[src/rtl/addac_acumulador.sv]
// Sequential add/subtract accumulator: takes a frame of CONTAGEM operands over
// valid/ready, accumulates modulo 2^ACC_W with a sticky carry/borrow flag, and
// holds the result until it is acknowledged.
module addac_acumulador #(
  parameter int LARGURA  = 4,
  parameter int CONTAGEM = 4,
  localparam int ACC_W   = (CONTAGEM > 1) ? LARGURA + $clog2(CONTAGEM) : LARGURA + 1
) (
  input  logic               clk,
  input  logic               reset,
  input  logic               start,
  input  logic               in_valid,
  output logic               in_ready,
  input  logic [LARGURA-1:0] operando,
  input  logic               modo,
  output logic [ACC_W-1:0]   saida,
  output logic               vai_um,
  output logic               saida_valid,
  input  logic               saida_ack,
  output logic               ocupado
);

  localparam int CNT_W = (CONTAGEM > 1) ? $clog2(CONTAGEM) : 1;
  localparam logic [CNT_W-1:0] LAST = CNT_W'(CONTAGEM - 1);

  typedef enum logic [1:0] {IDLE, ACUM, DONE} state_t;

  state_t           state_q, state_nxt;
  logic [ACC_W-1:0] acc;
  logic [CNT_W-1:0] count;
  logic [ACC_W:0]   operand_ext;
  logic [ACC_W:0]   acc_nxt;
  logic             accept;
  logic             last_accept;

  assign accept      = in_valid & in_ready;
  assign last_accept = accept & (count == LAST);

  // Bit ACC_W of the widened result is the carry (add) or borrow (subtract).
  assign operand_ext = {{(ACC_W + 1 - LARGURA){1'b0}}, operando};
  assign acc_nxt     = modo ? ({1'b0, acc} - operand_ext) : ({1'b0, acc} + operand_ext);

  // NOTE: sequential state uses non-blocking assignments so every register
  // samples pre-edge values, regardless of block ordering.
  always_ff @(posedge clk) begin
    if (reset) state_q <= IDLE;
    else       state_q <= state_nxt;
  end

  always_comb begin
    // NOTE: default assignment first, so no path through the case infers a latch.
    state_nxt = state_q;
    unique case (state_q)
      IDLE:    if (start)       state_nxt = ACUM;
      ACUM:    if (last_accept) state_nxt = DONE;
      DONE:    if (saida_ack)   state_nxt = IDLE;
      default:                  state_nxt = IDLE;
    endcase
  end

  always_comb begin
    in_ready    = 1'b0;
    saida_valid = 1'b0;
    ocupado     = 1'b0;
    unique case (state_q)
      ACUM: begin
        in_ready = 1'b1;
        ocupado  = 1'b1;
      end
      DONE: begin
        saida_valid = 1'b1;
        ocupado     = 1'b1;
      end
      default: ;
    endcase
  end

  // saida is loaded only on the DONE entry edge, so it never shows partial sums.
  always_ff @(posedge clk) begin
    if (reset) begin
      acc    <= '0;
      count  <= '0;
      vai_um <= 1'b0;
      saida  <= '0;
    end else begin
      if (state_q == IDLE && start) begin
        acc    <= '0;
        count  <= '0;
        vai_um <= 1'b0;
      end else if (accept) begin
        acc    <= acc_nxt[ACC_W-1:0];
        vai_um <= vai_um | acc_nxt[ACC_W];
        count  <= last_accept ? '0 : count + CNT_W'(1);
        if (last_accept) saida <= acc_nxt[ACC_W-1:0];
      end
    end
  end

endmodule

[config.mk]
export PLATFORM = ihp-sg13g2
export DESIGN_NAME = addac_acumulador
export DESIGN_NICKNAME = d
export VERILOG_FILES = /design/src/rtl/addac_acumulador.sv
export SDC_FILE = /design/constraint.sdc
export NUM_CORES = 1
export LEC_CHECK = 0
export BUFFER_PORTS_ARGS = -buffer_cell sg13g2_buf_2
export CAP_MARGIN = 25
export CELL_PAD_IN_SITES_DETAIL_PLACEMENT = 0
export CELL_PAD_IN_SITES_GLOBAL_PLACEMENT = 1
export CORE_ASPECT_RATIO = 1.5
export CORE_MARGIN = 18
export CORE_UTILIZATION = 35
export DETAILED_ROUTE_END_ITERATION = 10
export PLACE_DENSITY = 0.62
export SYNTH_ARGS = -nofsm -noshare
export SYNTH_HDL_FRONTEND = slang
export SYNTH_SLANG_ARGS = --single-unit
[constraint.sdc]
create_clock -name clk -period 1.5 [get_ports clk]
set_input_delay 0.225 -clock clk [delete_from_list [all_inputs] [get_ports clk]]
set_output_delay 0.225 -clock clk [all_outputs]
set_load 0.01 [all_outputs]
[ihp-sg13g2_excerpts/config.mk]
# From ihp-sg13g2/config.mk (excerpt)
# The design's config.mk overrides what is set with ?=.
export DONT_USE_CELLS += \
sg13g2_lgcp_1 \
sg13g2_sighold \
sg13g2_slgcp_1 \
sg13g2_dfrbp_2
export IO_PLACER_V ?= Metal2
export IO_PLACER_H ?= Metal3
export CORE_MARGIN ?= 17.5
export PLACE_DENSITY ?= 0.65
export MIN_ROUTING_LAYER    ?= Metal2
export MAX_ROUTING_LAYER    ?= Metal5
[ihp-sg13g2_excerpts/tech.lef]
# From ihp-sg13g2/lef/sg13g2_tech.lef (excerpt)
LAYER Metal1
  TYPE ROUTING ;
  DIRECTION HORIZONTAL ;
  PITCH 0.42 ;
  WIDTH 0.16 ;
END Metal1
LAYER Metal2
  TYPE ROUTING ;
  DIRECTION VERTICAL ;
  PITCH 0.48 ;
  WIDTH 0.20 ;
END Metal2
LAYER Metal3
  TYPE ROUTING ;
  DIRECTION HORIZONTAL ;
  PITCH 0.42 ;
  WIDTH 0.20 ;
END Metal3
LAYER Metal4
  TYPE ROUTING ;
  DIRECTION VERTICAL ;
  PITCH 0.48 ;
  WIDTH 0.20 ;
END Metal4
LAYER Metal5
  TYPE ROUTING ;
  DIRECTION HORIZONTAL ;
  PITCH 0.42 ;
  WIDTH 0.20 ;
END Metal5
# From ihp-sg13g2/lef/sg13g2_stdcell.lef (excerpt)
SITE CoreSite
  CLASS CORE ;
  SIZE 0.48 BY 3.78 ;
END CoreSite
[ihp-sg13g2_excerpts/setRC.tcl]
# From ihp-sg13g2/setRC.tcl (excerpt)
# Resistance in kohm and capacitance in pF, per um of wire. Final timing uses extracted values instead.
set_layer_rc -layer Metal2 -resistance 2.53519E-03 -capacitance 1.69121E-04
set_layer_rc -layer Metal3 -resistance 1.54329E-03 -capacitance 1.82832E-04
set_layer_rc -layer Metal4 -resistance 6.31424E-04 -capacitance 1.66454E-04
set_layer_rc -layer Metal5 -resistance 6.84051E-04 -capacitance 8.57431E-05
set_wire_rc -signal -resistance 2.07259E-03 -capacitance 1.73072E-04
set_wire_rc -clock -resistance 2.48603E-03 -capacitance 1.44812E-04
[ihp-sg13g2_excerpts/cells.lib]
/* An excerpt, not the whole library; the values are those that the flow read. It holds, for a
   selection of cell families, the type with the most total area after synthesis of the first run.
   Some cells of the worst setup path after layout of the first run are included. Some of that
   path's arcs have their delay table, with only the index points near the path's slews and loads.
   Other cells, attributes and tables are omitted. */
/* ihp-sg13g2/lib/sg13g2_stdcell_typ_1p20V_25C.lib */
library (sg13g2_stdcell_typ_1p20V_25C) {
  delay_model : table_lookup;
  capacitive_load_unit (1,pf);
  leakage_power_unit : "1pW";
  time_unit : "1ns";
  voltage_unit : "1V";
  nom_temperature : 25;
  nom_voltage : 1.2;
  operating_conditions (sg13g2_stdcell_typ_1p20V_25C) {
    process : 1;
    temperature : 25;
    voltage : 1.2;
  }
  lu_table_template (TIMING_DELAY_7x7ds1) {
    variable_1 : input_net_transition;
    variable_2 : total_output_net_capacitance;
  }
  cell (sg13g2_a21oi_1) {
    area : 9.072;
    cell_leakage_power : 114.477;
    pin (Y) {
      direction : "output";
      function : "!((A1*A2)+B1)";
      max_capacitance : 0.3;
      timing () {
        related_pin : "A1";
        timing_sense : negative_unate;
        timing_type : combinational;
        cell_fall (TIMING_DELAY_7x7ds1) {
          index_1 ("0.174, 0.3294");
          index_2 ("0.001, 0.0234, 0.039");
          values ( \
            "0.0868663, 0.213236, 0.281434", \
            "0.112125, 0.271752, 0.351187" \
          );
        }
      }
    }
    pin (A1) {
      direction : "input";
      capacitance : 0.00301392;
    }
    pin (A2) {
      direction : "input";
      capacitance : 0.00304949;
    }
    pin (B1) {
      direction : "input";
      capacitance : 0.00287829;
    }
  }
  cell (sg13g2_buf_1) {
    area : 7.2576;
    pin (X) {
      direction : "output";
      function : "A";
      max_capacitance : 0.3;
      timing () {
        related_pin : "A";
        timing_sense : positive_unate;
        timing_type : combinational;
        cell_rise (TIMING_DELAY_7x7ds1) {
          index_1 ("0.0966, 0.174");
          index_2 ("0.001, 0.0234");
          values ( \
            "0.0829743, 0.149228", \
            "0.103788, 0.170779" \
          );
        }
      }
    }
    pin (A) {
      direction : "input";
      capacitance : 0.00226339;
    }
  }
  cell (sg13g2_dfrbpq_1) {
    area : 48.9888;
    cell_leakage_power : 510.516;
    pin (Q) {
      direction : "output";
      function : "IQ";
      max_capacitance : 0.3;
      timing () {
        related_pin : "CLK";
        timing_sense : non_unate;
        timing_type : rising_edge;
        cell_rise (TIMING_DELAY_7x7ds1) {
          index_1 ("0.0186, 0.0966");
          index_2 ("0.0234, 0.039");
          values ( \
            "0.221556, 0.264872", \
            "0.259702, 0.303134" \
          );
        }
      }
    }
    pin (CLK) {
      direction : "input";
      capacitance : 0.00276968;
    }
    pin (D) {
      direction : "input";
      capacitance : 0.00141962;
    }
    pin (RESET_B) {
      direction : "input";
      capacitance : 0.00508666;
    }
    ff (IQ,IQN) {
      clear : "RESET_B'";
      clocked_on : "CLK";
      next_state : "D";
    }
  }
  cell (sg13g2_nand2_1) {
    area : 7.2576;
    cell_leakage_power : 81.2456;
    pin (Y) {
      direction : "output";
      function : "!(A*B)";
      max_capacitance : 0.3;
    }
    pin (A) {
      direction : "input";
      capacitance : 0.00288593;
    }
    pin (B) {
      direction : "input";
      capacitance : 0.00297812;
    }
  }
  cell (sg13g2_nor2_1) {
    area : 7.2576;
    cell_leakage_power : 82.9235;
    pin (Y) {
      direction : "output";
      function : "!(A+B)";
      max_capacitance : 0.3;
    }
    pin (A) {
      direction : "input";
      capacitance : 0.00304068;
    }
    pin (B) {
      direction : "input";
      capacitance : 0.00291906;
    }
  }
  cell (sg13g2_o21ai_1) {
    area : 9.072;
    pin (Y) {
      direction : "output";
      function : "!((A1+A2)*B1)";
      max_capacitance : 0.3;
      timing () {
        related_pin : "A1";
        timing_sense : negative_unate;
        timing_type : combinational;
        cell_rise (TIMING_DELAY_7x7ds1) {
          index_1 ("0.0966, 0.174");
          index_2 ("0.001, 0.0234, 0.039");
          values ( \
            "0.0953483, 0.256032, 0.363672", \
            "0.113884, 0.283765, 0.391799" \
          );
        }
      }
    }
    pin (A1) {
      direction : "input";
      capacitance : 0.00337155;
    }
    pin (A2) {
      direction : "input";
      capacitance : 0.0033406;
    }
    pin (B1) {
      direction : "input";
      capacitance : 0.00320963;
    }
  }
  cell (sg13g2_or4_1) {
    area : 14.5152;
    pin (X) {
      direction : "output";
      function : "(A+B+C+D)";
      max_capacitance : 0.3;
      timing () {
        related_pin : "B";
        timing_sense : positive_unate;
        timing_type : combinational;
        cell_fall (TIMING_DELAY_7x7ds1) {
          index_1 ("0.0186, 0.0966");
          index_2 ("0.001, 0.0234");
          values ( \
            "0.181325, 0.268258", \
            "0.207851, 0.294941" \
          );
        }
      }
    }
    pin (A) {
      direction : "input";
      capacitance : 0.00258785;
    }
    pin (B) {
      direction : "input";
      capacitance : 0.00249715;
    }
    pin (C) {
      direction : "input";
      capacitance : 0.00246439;
    }
    pin (D) {
      direction : "input";
      capacitance : 0.00238229;
    }
  }
}
=== Word level (Yosys, flattened, before mapping) ===
Cells that the tools add are included.

* Bits of input ports: 10
* RAM bits: 0
* Latch bits: 0
* Memory bits (read-only): 0
* Register bits after elaboration: 17
* Memories: 0

* Magnitude comparators: 0
* Mux-type cells: 9
* $add $sub $neg: 3
* Bitwise logic cells: 4
* Equal/unequal tests: 6
* Div/mod/pow operators: 0
* Reductions and logical operators: 6
* Shifts and indexed selects: 0
* Multipliers: 0

{| class="wikitable"
|+ Operators by type and width
! kind !! count
|-
| 2-to-1 mux 2 bit || 4
|-
| adder 6 x 4 -> 7 bit || 1
|-
| 2-to-1 mux 7 bit || 1
|-
| subtractor 6 x 4 -> 7 bit || 1
|-
| inequality test 2 bit (second input constant) || 3
|-
| case mux 2 bit (3 select lines) || 1
|-
| AND reduction 3 bit || 2
|-
| == test 2 bit (second input constant) || 2
|-
| OR reduction 2 bit || 2
|-
| 2-to-1 mux 1 bit || 3
|-
| adder 2 x 1 -> 2 bit (second input constant) || 1
|-
| AND 1 bit || 2
|-
| == test 2 x 1 -> 1 bit (second input constant) || 1
|-
| zero test 2 bit || 1
|-
| logical AND 1 bit || 1
|-
| NOT 1 bit || 1
|-
| OR 1 bit || 1
|}

=== Logic depth before layout (Yosys ltp) ===
Gate-level depths: netlist of the first run.

* Word-level depth: 6
* Gate-level depth with buffers: 9
* Mapped depth without buffers: 7

=== Least setup slack after synthesis of the first run ===
No wires, ideal clock.

* Path kind: input-to-reg
* Start: input port operando[0]
* End: register acc[5]
* Setup time: 126 ps
* Setup slack: 149 ps
* Cell stages on the path: 7
* Buffers on the path: 0
* Data required time: 1374 ps
* Arrival time: 1225 ps
* Cell sequence: or3_1 a221oi_1 nand4_1 o21ai_1 nor4_2 or3_1 a21oi_1

* Word-level cells in the longest chain between the ends: 2

{| class="wikitable"
|+ RTL lines
! what !! line !! text
|-
| start, declared || 14 || <nowiki>input logic [LARGURA-1:0] operando,</nowiki>
|-
| adder 6 x 4 -> 7 bit or subtractor 6 x 4 -> 7 bit (tied branches) || 41 || <nowiki>assign acc_nxt = modo ? ({1'b0, acc} - operand_ext) : ({1'b0, acc} + operand_ext);</nowiki>
|-
| 2-to-1 mux 7 bit (*) || 41 ||
|-
| end signal, assigned || 91 || <nowiki>acc <= acc_nxt[ACC_W-1:0];</nowiki>
|-
| end, declared || 29 || <nowiki>logic [ACC_W-1:0] acc;</nowiki>
|}

Every way passes the cells marked *; elsewhere a longest branch is shown, timed or not.
A chain may end at the register's enable or synchronous reset.

=== Final worst setup path of the first run ===
* Start: register acc[1]
* End: register vai_um

* Word-level cells in the longest chain between the ends: 3

{| class="wikitable"
|+ RTL lines
! what !! line !! text
|-
| adder 6 x 4 -> 7 bit or subtractor 6 x 4 -> 7 bit (tied branches) || 41 ||
|-
| 2-to-1 mux 7 bit (*) || 41 ||
|-
| OR 1 bit (*) || 92 || <nowiki>vai_um <= vai_um | acc_nxt[ACC_W];</nowiki>
|-
| end signal, assigned || 92 ||
|-
| end, declared || 17 || <nowiki>output logic vai_um,</nowiki>
|}

Marked as above.

=== Cells and area after synthesis of the first run, for the excerpt's cell types ===
{| class="wikitable"
|+ Instances and area
! cell !! count !! area of all instances (sq um)
|-
| dfrbpq_1 || 17 || 832.8
|-
| nand2_1 || 20 || 145.2
|-
| nor2_1 || 18 || 130.6
|-
| a21oi_1 || 13 || 117.9
|-
| o21ai_1 || 13 || 117.9
|-
| or4_1 || 4 || 58.1
|-
| buf_1 || 6 || 43.5
|-
| types not in the excerpt (23) || 91 || 1025.0
|-
| all cells || 182 || 2471.1
|}

=== Cell delays on the worst setup path of the routed design of the first run ===
With extracted wires. A load is pins plus wire; the timer also models wire resistance, so a delay can differ from the table's value at that load.

* Path kind: reg-to-reg
* Clock arrival at the launching flip-flop: 0.1859 ns

{| class="wikitable"
|+ Arc by arc
! cell !! arc !! edges !! input wire delay (ns) !! input transition (ns) !! fanout !! load (pF) !! arc delay (ns) !! arrival at the output (ns)
|-
| dfrbpq_1 || CLK -> Q || rise -> rise || 0.0000 || 0.0412 || 7 || 0.0320 || 0.2561 || 0.4420
|-
| nor2b_1 || A -> Y || rise -> fall || 0.0011 || 0.1355 || 1 || 0.0041 || 0.0610 || 0.5040
|-
| a22oi_1 || B2 -> Y || fall -> rise || 0.0000 || 0.0406 || 2 || 0.0086 || 0.1022 || 0.6062
|-
| buf_1 || A -> X || rise -> rise || 0.0001 || 0.1096 || 3 || 0.0134 || 0.1230 || 0.7294
|-
| a22oi_1 || A2 -> Y || rise -> fall || 0.0001 || 0.0642 || 2 || 0.0099 || 0.1053 || 0.8348
|-
| o21ai_1 || A1 -> Y || fall -> rise || 0.0001 || 0.1020 || 4 || 0.0157 || 0.2024 || 1.0372
|-
| a21oi_1 || A1 -> Y || rise -> fall || 0.0003 || 0.1857 || 1 || 0.0046 || 0.1094 || 1.1469
|-
| or4_1 || B -> X || fall -> fall || 0.0000 || 0.0738 || 1 || 0.0039 || 0.2114 || 1.3583
|-
| o21ai_1 || B1 -> Y || fall -> rise || 0.0000 || 0.0443 || 1 || 0.0028 || 0.0408 || 1.3991
|}

* Arrival time: 1.3991 ns
* Data required time: 1.5654 ns
* Setup slack: 0.1663 ns

==> results.md, run 1 <==
- RSZ-0062 raised after global routing: false
- Dominant synthesized flop cell: dfrbpq_1
- Die W: 105 um
- Post-synthesis simple-gate area fraction: 37.2%
- CTS tree: done
- CP Class: register to register
- Core area: 6700 um^2
- Fin. max-slew vios: 0
- Final Setup Violations: 0
- CP endpoint kind: register
- Top achievable clock speed: 0.750 GHz
- Initial antenna violation count: 0
- Routed len/inst: 20.8 um
- CTS root buf: buf_4
- WP buf/inv: 1
- Reg2reg setup slack: 0.17 ns
- Slowest-stage cell, CP: dfrbpq_1
- Io pins: 20
- # diodes: 0
- PwrDens: 348 nW/um^2
- Synthesized flop and latch total: 17
- Hold Crit Endpoint: saida[4]
- Main combinational cell family by area after synthesis: simple AND/OR/NAND/NOR gates
- Synth Warn #: 1
- CTS max path bufs: 2
- Final worst-path cycle share: 88.9%
- Inserted Clock Buffers: 5
- Proportion of synthesized area in mux cells: 0%
- Worst Max-Slew Pin Slew: 0.219 ns
- Area delta synth->final: 23.6%
- Worst Reg-to-Reg Cells: 8
- Non-filler cells, final: 251
- Layout cell share with drive strength beyond 1: 13.9%
- CTS Sinks: 17
- Row cnt: 26
- CTS Hold Bufs: 0
- Worst-skew pair later-pin latency: 0.19 ns
- Total GRT Usage: 5.14%
- GRT overflow: 0
- PortBufs: 19
- Die Footprint: 14,500 um^2
- Final wirelength: 5230 um
- Design Area, Final: 3050 um^2
- Xor/xnor share of the synthesized area: 8.22%
- Cells after Synth: 182
- Vias: 1,452
- Hold depth: 2
- Crit path largest cell delay: 0.26 ns
- Drt first pass iters: 4
- DRT iter0 DRCs: 76
- HP Start: reset
- HPWL Detailed: 4420 um
- Sequential cell area fraction in the yosys report: 33.7%
- Post-synthesis compound-gate area fraction: 15.2%
- H-tree levels: 2
- Peak VDD IR: 1.22 mV
- Leakage: 235 nW
- Chip height: 139 um
- R2R Path Start: acc[1]
- Global-route wire length before repair: 8370 um
- Startpoint Class: register
- Synth cell types: 30
- CP delay by family, top: compound AO/OA/AOI/OAI gates
- Worst EP required: 1.57 ns
- Tmin final: 1.33 ns
- Status: complete, no violations
- Worst-path clk slew: 0.05 ns
- Crit path max fanout: 7
- Routed Antenna Nets: 0
- Worst hold path class: input port to register
- Max Cap Viol: 0
- Fin Setup TNS: 0 ns
- Drc violations: 0
- Fin nets: 260
- Crit path arrival time: 1.40 ns
- Reg2reg end: vai_um
- Synth Cell Area: 2470 um^2
- Syn Area/Cell: 13.6 um^2
- Pins over their fanout limit: 0
- Placed cell areas: 2950 um^2
- Cell count after placement: 242
- N_taps: 0
- Via density: 5.78
- Hold Vio Cnt, Final: 0
- Largest net degree at the start of global routing: 9
- Post-route clock skew: 0.00786 ns
- Placer Congestion: 0.472
- Worst slew margin: 91.3%
- Vias in the first global route: 1,424
- Initial core utilization: 36.9%
- Worst path cell trace: nor2b_1 -> a22oi_1 -> buf_1 -> a22oi_1 -> o21ai_1 -> a21oi_1 -> or4_1 -> o21ai_1
==> flip-flops by register name (all words and copies together) (netlist names) <==
register / count
acc: 6
count: 2
saida: 6
state_q: 2
vai_um: 1
==> through the flow <==
| step | total power [mW] | utilization (%) | hold WS [ns] | setup WS, ns |
|---|---|---|---|---|
| floorplan | 0.753 | - | 0.274 | 0.149 |
| global placement | 0.818 | 44.1 | 0.280 | -0.0197 |
| detailed placement | 0.820 | 44.1 | 0.284 | -0.0607 |
| CTS | 1.07 | 45.4 | 0.189 | 0.0405 |
| global route | 1.11 | 45.6 | 0.196 | 0.00828 |
| finish | 1.06 | 45.6 | 0.193 | 0.166 |
==> power breakdown <==
| part | internal, mW | switching, mW |
|---|---|---|
| registers | 0.624 | 0.00892 |
| clock network | 0.129 | 0.121 |
| logic | 0.0806 | 0.100 |
| total | 0.834 | 0.230 |
==> how the worst max path moves through the flow <==
stage / start / to / slack, ns / cells past startpoint
after global placement: modo / vai_um / -0.02 / 10
after CTS: acc[0] / saida[4] / 0.04 / 8
after floorplan: operando[0] / acc[5] / 0.15 / 7
final: acc[1] / vai_um / 0.17 / 8
after global routing: acc[1] / vai_um / 0.008 / 8
after detailed placement: operando[0] / saida[4] / -0.06 / 9
==> synthesized netlist by cell type (all sizes together), types with 6 or more instances <==
library cell,count,share of area (%)
xnor2,8,4.7
nand2,20,5.9
nand3,7,2.6
dfrbpq,17,34
buf,10,4.3
nor4,8,4.0
o21ai,13,4.8
nor2,18,5.3
a21oi,13,4.8
nor2b,7,2.6
and2,6,2.2
nand2b,6,2.2
xor2,6,3.5
==> routing by layer <==
layer | wire length [um] | vias up | track usage [%]
Metal3 | 2100 | 28 | 7.42
Metal2 | 2990 | 650 | 13.9
Metal4 | 141 | 0 | 0
Metal1 | - | 774 | -
Metal5 | 0 | - | 0
==> worst reg2reg max path: cells and delay by family, from the launching register on <==
family                 cells  stage delay, ns
AND/OR/NAND/NOR            2            0.27
flip-flops                 1            0.26
AO/OA/AOI/OAI              5            0.56
buffers and inverters      1            0.12
==> placed cells by master, fill, tap and decap left out, drive strengths merged <==
master / synthesis / layout
nor4: 8 / 8
or4: 4 / 4
or3: 4 / 4
xor2: 6 / 6
nor2: 18 / 18
nand2b: 6 / 6
or2: 3 / 3
and3: 5 / 5
tiehi: 1 / 17
and4: 2 / 2
inv: 5 / 8
o21ai: 13 / 13
nand4: 1 / 1
nand3b: 2 / 2
nor2b: 7 / 7
buf: 10 / 60
dfrbpq: 17 / 17
nand3: 7 / 7
a22oi: 4 / 4
xnor2: 8 / 8
nand2: 20 / 20
and2: 6 / 6
a21oi: 13 / 13
nor3: 5 / 5
a221oi: 4 / 4
a21o: 3 / 3
==> what timing repair did <==
action                     CTS  global route
setup buffers                0             1
gates resized for setup      0             2
setup endpoints to repair    0             8
==> logic make-up (layout without fill, tap and decap cells) <==
logic type             after synthesis  count (layout)
XOR/XNOR                            14              14
buffers and inverters               15              68
AND/OR/NAND/NOR                     98              98
flip-flops                          17              17
AO/OA/AOI/OAI                       37              37
other                                1              17
==> final cells by class <==
cell class	instances	area (um^2)
Fill cell	440	3650
Timing Repair Buffer	55	477
Inverter	5	27.2
Multi-Input combinational cell	149	1500
Clock inverter	3	16.3
Sequential cell	17	835
Clock buffer	5	72.6
Tie cell	17	123
(Power assumes the default switching activity.)
==> run 2, diff against run 1 <==
--- a/config.mk
+++ b/config.mk
@@ -14,6 +14,7 @@
 export CORE_UTILIZATION = 35
 export DETAILED_ROUTE_END_ITERATION = 10
 export PLACE_DENSITY = 0.62
+export REMOVE_ABC_BUFFERS = 1
 export SYNTH_ARGS = -nofsm -noshare
 export SYNTH_HDL_FRONTEND = slang
 export SYNTH_SLANG_ARGS = --single-unit
==> run 2 against run 1 <==
  * Sequential cell count unchanged
  * Combinational power about the same
  * Design area down 0.65%
  * Utilization down 0.30 points
  * Critical endpoint is now saida[3]
==> results.md, run 2 (same netlist as run 1, synthesis figures left out) <==
- Chip height: 139 um (unchanged)
- Vias in the first global route: 1,392 (was 1,424)
- CP Class: register to register (unchanged)
- N_taps: 0 (unchanged)
- Die Footprint: 14,500 um^2 (unchanged)
- Worst EP required: 1.56 ns (was 1.57 ns)
- Peak VDD IR: 2.64 mV (was 1.22 mV)
- CTS max path bufs: 2 (unchanged)
- Io pins: 20 (unchanged)
- PwrDens: 346 nW/um^2 (was 348 nW/um^2)
- Initial core utilization: 36.9% (unchanged)
- Global-route wire length before repair: 8550 um (was 8370 um)
- Non-filler cells, final: 247 (was 251)
- Tmin final: 1.35 ns (was 1.33 ns)
- Design Area, Final: 3030 um^2 (was 3050 um^2)
- Startpoint Class: register (unchanged)
- Via density: 5.87 (was 5.78)
- Crit path arrival time: 1.41 ns (was 1.40 ns)
- Drc violations: 0 (unchanged)
- Final Setup Violations: 0 (unchanged)
- Max Cap Viol: 0 (unchanged)
- Worst hold slack: 0.200 ns (was 0.193 ns)
- DRT iter0 DRCs: 100 (was 76)
- Status: complete, no violations (unchanged)
- CTS tree: done (unchanged)
- CTS Hold Bufs: 0 (unchanged)
- Post-route clock skew: 0.00136 ns (was 0.00786 ns)
- PortBufs: 19 (unchanged)
- Worst-skew pair later-pin latency: 0.18 ns (was 0.19 ns)
- Vias: 1,450 (was 1,452)
- Placed cell areas: 2920 um^2 (was 2950 um^2)
- Top achievable clock speed: 0.738 GHz (was 0.750 GHz)
- # diodes: 0 (unchanged)
- Row cnt: 26 (unchanged)
- Fin. max-slew vios: 0 (unchanged)
- Core area: 6700 um^2 (unchanged)
- Worst Max-Slew Pin Slew: 0.205 ns (was 0.219 ns)
- Final wirelength: 5410 um (was 5230 um)
- Drt first pass iters: 4 (unchanged)
- Layout fillers: 456 (was 440)
- Leakage: 233 nW (was 235 nW)
- Crit path max fanout: 7 (unchanged)
- GRT overflow: 0 (unchanged)
- Worst slew margin: 91.8% (was 91.3%)
- Area delta synth->final: 22.8% (was 23.6%)
- Worst path cell trace: nor2b_1 -> a22oi_1 -> buf_1 -> nand2_1 -> a221oi_1 -> buf_2 -> or3_1 -> nand3_1 -> a21oi_1 (was nor2b_1 -> a22oi_1 -> buf_1 -> a22oi_1 -> o21ai_1 -> a21oi_1 -> or4_1 -> o21ai_1)
- Fin nets: 256 (was 260)
- CTS Sinks: 17 (unchanged)
- Total GRT Usage: 5.31% (was 5.14%)
- Commonest cells after routing, fill and taps aside: buf_1, buf_2, nand2_1 (unchanged)
- Final worst-path cycle share: 90.3% (was 88.9%)
- Cell count after placement: 237 (was 242)
- Die W: 105 um (unchanged)
- RSZ-0062 raised after global routing: false (unchanged)
- Pins over their fanout limit: 0 (unchanged)
- Worst-path clk slew: 0.04 ns (was 0.05 ns)
- Final worst slack: 0.145 ns (was 0.166 ns)
- HPWL Detailed: 4500 um (was 4420 um)
- Inserted Clock Buffers: 5 (unchanged)
- Largest net degree at the start of global routing: 9 (unchanged)
- Layout cell share with drive strength beyond 1: 13.8% (was 13.9%)
- Pre-CTS setup slack: -0.0225 ns (was -0.0607 ns)
- CTS root buf: buf_4 (unchanged)
- Hold Vio Cnt, Final: 0 (unchanged)
- H-tree levels: 2 (unchanged)
- Slowest-stage cell, CP: dfrbpq_1 (unchanged)
- Routed len/inst: 21.9 um (was 20.8 um)
- Crit path largest cell delay: 0.26 ns (about the same)
- Routed Antenna Nets: 0 (unchanged)
- Placer Congestion: 0.488 (was 0.472)
- Worst hold path class: input port to register (unchanged)
- CP endpoint kind: register (unchanged)
- Initial antenna violation count: 0 (unchanged)
- Commonest non-fill, non-tap cell in the layout: buf_1 (unchanged)
- Largest registers: acc x6, saida x6 (unchanged)
-- run 2: cell type report --
cell class / count / area (um^2) / area share [%]
clock buffer: 5 / 72.6 / 2.39
clock inverter: 3 / 16.3 / 0.538
inverter: 5 / 27.2 / 0.897
multi-input combinational: 149 / 1500 / 49.5
sequential: 17 / 833 / 27.5
tie: 17 / 123 / 4.07
timing repair buffer: 51 / 459 / 15.1
-- run 2: final timing paths --
kind / from / endpoint / slack (ns) / cells past startpoint
setup / recovery: acc[1] / saida[3] / 0.15 / 9
hold / removal: reset / saida[4] / 0.20 / 2
setup reg to reg: acc[1] / saida[3] / 0.15 / 9
hold reg to reg: saida[1] / saida[1] / 0.29 / 2
-- run 2: layer usage --
metal	global-route usage (%)	share of wire, %	wire length [um]	vias up
Metal1	-	-	-	762
Metal2	14.9	56	3040	655
Metal5	0	0	0	-
Metal4	0	4.0	217	0
Metal3	7.22	40	2150	33
-- run 2: timing repair --
item                       in CTS  in global routing
setup buffers                   0                  2
resized for setup               0                  1
setup endpoints to repair       0                  4
-- run 2: stage by stage --
step	utilization [%]	power [mW]	TNS [ns]
CTS	45.0	1.06	0
global placement	43.7	0.813	-0.0284
global route	45.3	1.10	0
floorplan	-	0.739	0
finish	45.3	1.05	0
detailed placement	43.7	0.817	-0.0457
-- run 2: power by group --
group / switching, mW / internal, mW / total [mW]
logic: 0.101 / 0.0787 / 0.179
clock network: 0.109 / 0.128 / 0.238
registers: 0.00903 / 0.625 / 0.634
-- run 2: critical path, delay by kind of cell (launching register included) --
kind | cells | cell delay [ns]
AO/OA/AOI/OAI | 3 | 0.41
buffers and inverters | 2 | 0.24
flip-flops | 1 | 0.26
AND/OR/NAND/NOR | 4 | 0.31
==> run 3, diff against run 2 <==
--- a/config.mk
+++ b/config.mk
@@ -12,7 +12,9 @@
 export CORE_ASPECT_RATIO = 1.5
 export CORE_MARGIN = 18
 export CORE_UTILIZATION = 35
+export CTS_CLUSTER_SIZE = 8
 export DETAILED_ROUTE_END_ITERATION = 10
+export MAX_ROUTING_LAYER = Metal4
 export PLACE_DENSITY = 0.62
 export REMOVE_ABC_BUFFERS = 1
 export SYNTH_ARGS = -nofsm -noshare
==> constraint.sdc (replaced) <==
create_clock -name clk -period 1.3 [get_ports clk]
set_input_delay 0.195 -clock clk [delete_from_list [all_inputs] [get_ports clk]]
set_output_delay 0.195 -clock clk [all_outputs]
set_load 0.01 [all_outputs]
==> run 3 against run 2 <==
  * The run now ends with setup timing unresolved
  * Die area stayed put
  * Global-route usage up 2.0 points
  * Routed wire length is 0.80% lower
  * Sequential power rose by 15%
  * Utilization increased by 3.9 points
  * First-iteration DRC count up 6.0%
  * Sequential cell count unchanged
  * Critical path type unchanged
==> results.md, run 3 (same netlist as run 1, synthesis figures left out) <==
- Startpoint Class: register (unchanged)
- CTS Sinks: 17 (unchanged)
- Top achievable clock speed: 0.727 GHz (was 0.738 GHz)
- DRT iter0 DRCs: 106 (was 100)
- Crit path max fanout: 4 (was 7)
- GR Metal3 Demand/Resource: 7.37% (was 7.22%)
- Worst Max-Slew Pin Slew: 0.199 ns (was 0.205 ns)
- Pre-CTS setup slack: -0.213 ns (was -0.0225 ns)
- GRT overflow: 0 (unchanged)
- Inserted Clock Buffers: 5 (unchanged)
- Layout cell share with drive strength beyond 1: 16.1% (was 13.8%)
- HPWL Detailed: 4450 um (was 4500 um)
- Hold depth: 2 (unchanged)
- Commonest cells after routing, fill and taps aside: buf_1, buf_2, nand2_1 (unchanged)
- RSZ-0062 raised after global routing: true (was false)
- Die Footprint: 14,500 um^2 (unchanged)
- Placer Congestion: 0.619 (was 0.488)
- Post-route clock skew: 0.00254 ns (was 0.00136 ns)
- CP Class: register to register (unchanged)
- Drt first pass iters: 4 (unchanged)
- N_taps: 0 (unchanged)
- CP endpoint kind: register (unchanged)
- CTS root buf: buf_4 (unchanged)
- Metal2 GRT Util: 14.7% (was 14.9%)
- Failing checks: setup timing
- Final worst-path cycle share: 106% (was 90.3%)
- Final Setup Violations: 6 (was 0)
- Layout fillers: 436 (was 456)
- Fin. max-slew vios: 0 (unchanged)
- Die W: 105 um (unchanged)
- Fin nets: 288 (was 256)
- Max Cap Viol: 0 (unchanged)
- PwrDens: 376 nW/um^2 (was 346 nW/um^2)
- Pins over their fanout limit: 0 (unchanged)
- Leakage: 222 nW (was 233 nW)
- CTS max path bufs: 2 (unchanged)
- Crit path largest cell delay: 0.20 ns (was 0.26 ns)
- Total GRT Usage: 7.35% (was 5.31%)
- Chip height: 139 um (unchanged)
- Io pins: 20 (unchanged)
- Metal4 Usage GRT: 0% (unchanged)
- # diodes: 0 (unchanged)
- Initial core utilization: 36.9% (unchanged)
- Status: finished, violations left (was complete, no violations)
- GRT busiest layer: Metal2 (unchanged)
- Hold Vio Cnt, Final: 0 (unchanged)
- Worst Reg-to-Reg Cells: 11 (was 9)
- Largest registers: acc x6, saida x6 (unchanged)
- Routed len/inst: 19.2 um (was 21.9 um)
- Total power: 1.24 mW (was 1.05 mW)
- Global-route wire length before repair: 8710 um (was 8550 um)
- Commonest non-fill, non-tap cell in the layout: buf_1 (unchanged)
- Worst path cell trace: buf_2 -> o21ai_1 -> a22oi_1 -> buf_1 -> and3_1 -> buf_2 -> nor4_2 -> nor4_2 -> buf_1 -> nand3_1 -> nand3_1 (was nor2b_1 -> a22oi_1 -> buf_1 -> nand2_1 -> a221oi_1 -> buf_2 -> or3_1 -> nand3_1 -> a21oi_1)
- Worst hold path class: input port to register (unchanged)
- Worst-path clk slew: 0.04 ns (about the same)
- PortBufs: 19 (unchanged)
- Initial antenna violation count: 0 (unchanged)
- Tmin final: 1.38 ns (was 1.35 ns)
- Final wirelength: 5360 um (was 5410 um)
- Worst EP required: 1.37 ns (was 1.56 ns)
- Area delta synth->final: 33.3% (was 22.8%)
- Row cnt: 26 (unchanged)
- Slowest-stage cell, CP: dfrbpq_2 (was dfrbpq_1)
- Core area: 6700 um^2 (unchanged)
- Fin Setup TNS: -0.274 ns (was 0 ns)
- Crit path arrival time: 1.44 ns (was 1.41 ns)
- Worst-skew pair later-pin latency: 0.18 ns (about the same)
- Via density: 5.44 (was 5.87)
- CTS Hold Bufs: 0 (unchanged)
- Peak VDD IR: 1.65 mV (was 2.64 mV)
- Final core occ: 49.2% (was 45.3%)
- H-tree levels: 2 (unchanged)
- Final worst slack: -0.0763 ns (was 0.145 ns)
- Routed Antenna Nets: 0 (unchanged)
- Vias: 1,517 (was 1,450)
- Vias in the first global route: 1,511 (was 1,392)
- CTS tree: done (unchanged)
- Drc violations: 0 (unchanged)
- Worst slew margin: 92.1% (was 91.8%)
- Largest net degree at the start of global routing: 9 (unchanged)
==> run 3: area by class of cell <==
class / instances / area (um^2) / share of cell area, %
Tie cell: 17 / 123 / 3.75
Timing Repair Buffer: 83 / 700 / 21.3
Sequential cell: 17 / 835 / 25.3
Inverter: 5 / 27.2 / 0.826
Clock buffer: 5 / 72.6 / 2.20
Clock inverter: 3 / 16.3 / 0.496
Multi-Input combinational cell: 149 / 1520 / 46.1
==> run 3: final timing paths <==
| path | slack (ns) | start | endpoint |
|---|---|---|---|
| worst min-delay path | 0.17 | reset | saida[1] |
| worst max-delay path | -0.08 | acc[0] | saida[5] |
| worst max register to register | -0.08 | acc[0] | saida[5] |
| worst min register to register | 0.29 | saida[3] | saida[3] |
==> run 3: layer usage <==
metal,part of all wire (%),vias to the layer above,wire length [um]
Metal5,0,-,0
Metal4,3.3,0,179
Metal3,39,30,2080
Metal2,58,662,3110
Metal1,-,825,-
==> run 3: stage by stage <==
| step | hold WS, ns | area, um^2 | instances |
|---|---|---|---|
| CTS | 0.160 | 3230 | 272 |
| floorplan | 0.248 | 2480 | 188 |
| global route | 0.164 | 3290 | 279 |
| detailed placement | 0.284 | 3110 | 262 |
| global placement | 0.281 | 3110 | 262 |
| finish | 0.170 | 3290 | 279 |
==> run 3: power breakdown <==
part / internal (mW) / switching (mW)
clock network: 0.148 / 0.124
registers: 0.721 / 0.00864
logic: 0.112 / 0.125
==> run 3: repair_timing <==
item / 4_1_cts / 5_1_grt
pin swaps: 14 / 12
setup buffers: 2 / 8
gates resized for setup: 5 / 3
setup endpoints to repair: 9 / 9
==> run 3: worst max-delay path: cells and delay by family (launching register included) <==
kind            cells  cell delay, ns
flops               1            0.20
buf+inv             4            0.38
simple gates        5            0.47
compound gates      2            0.20
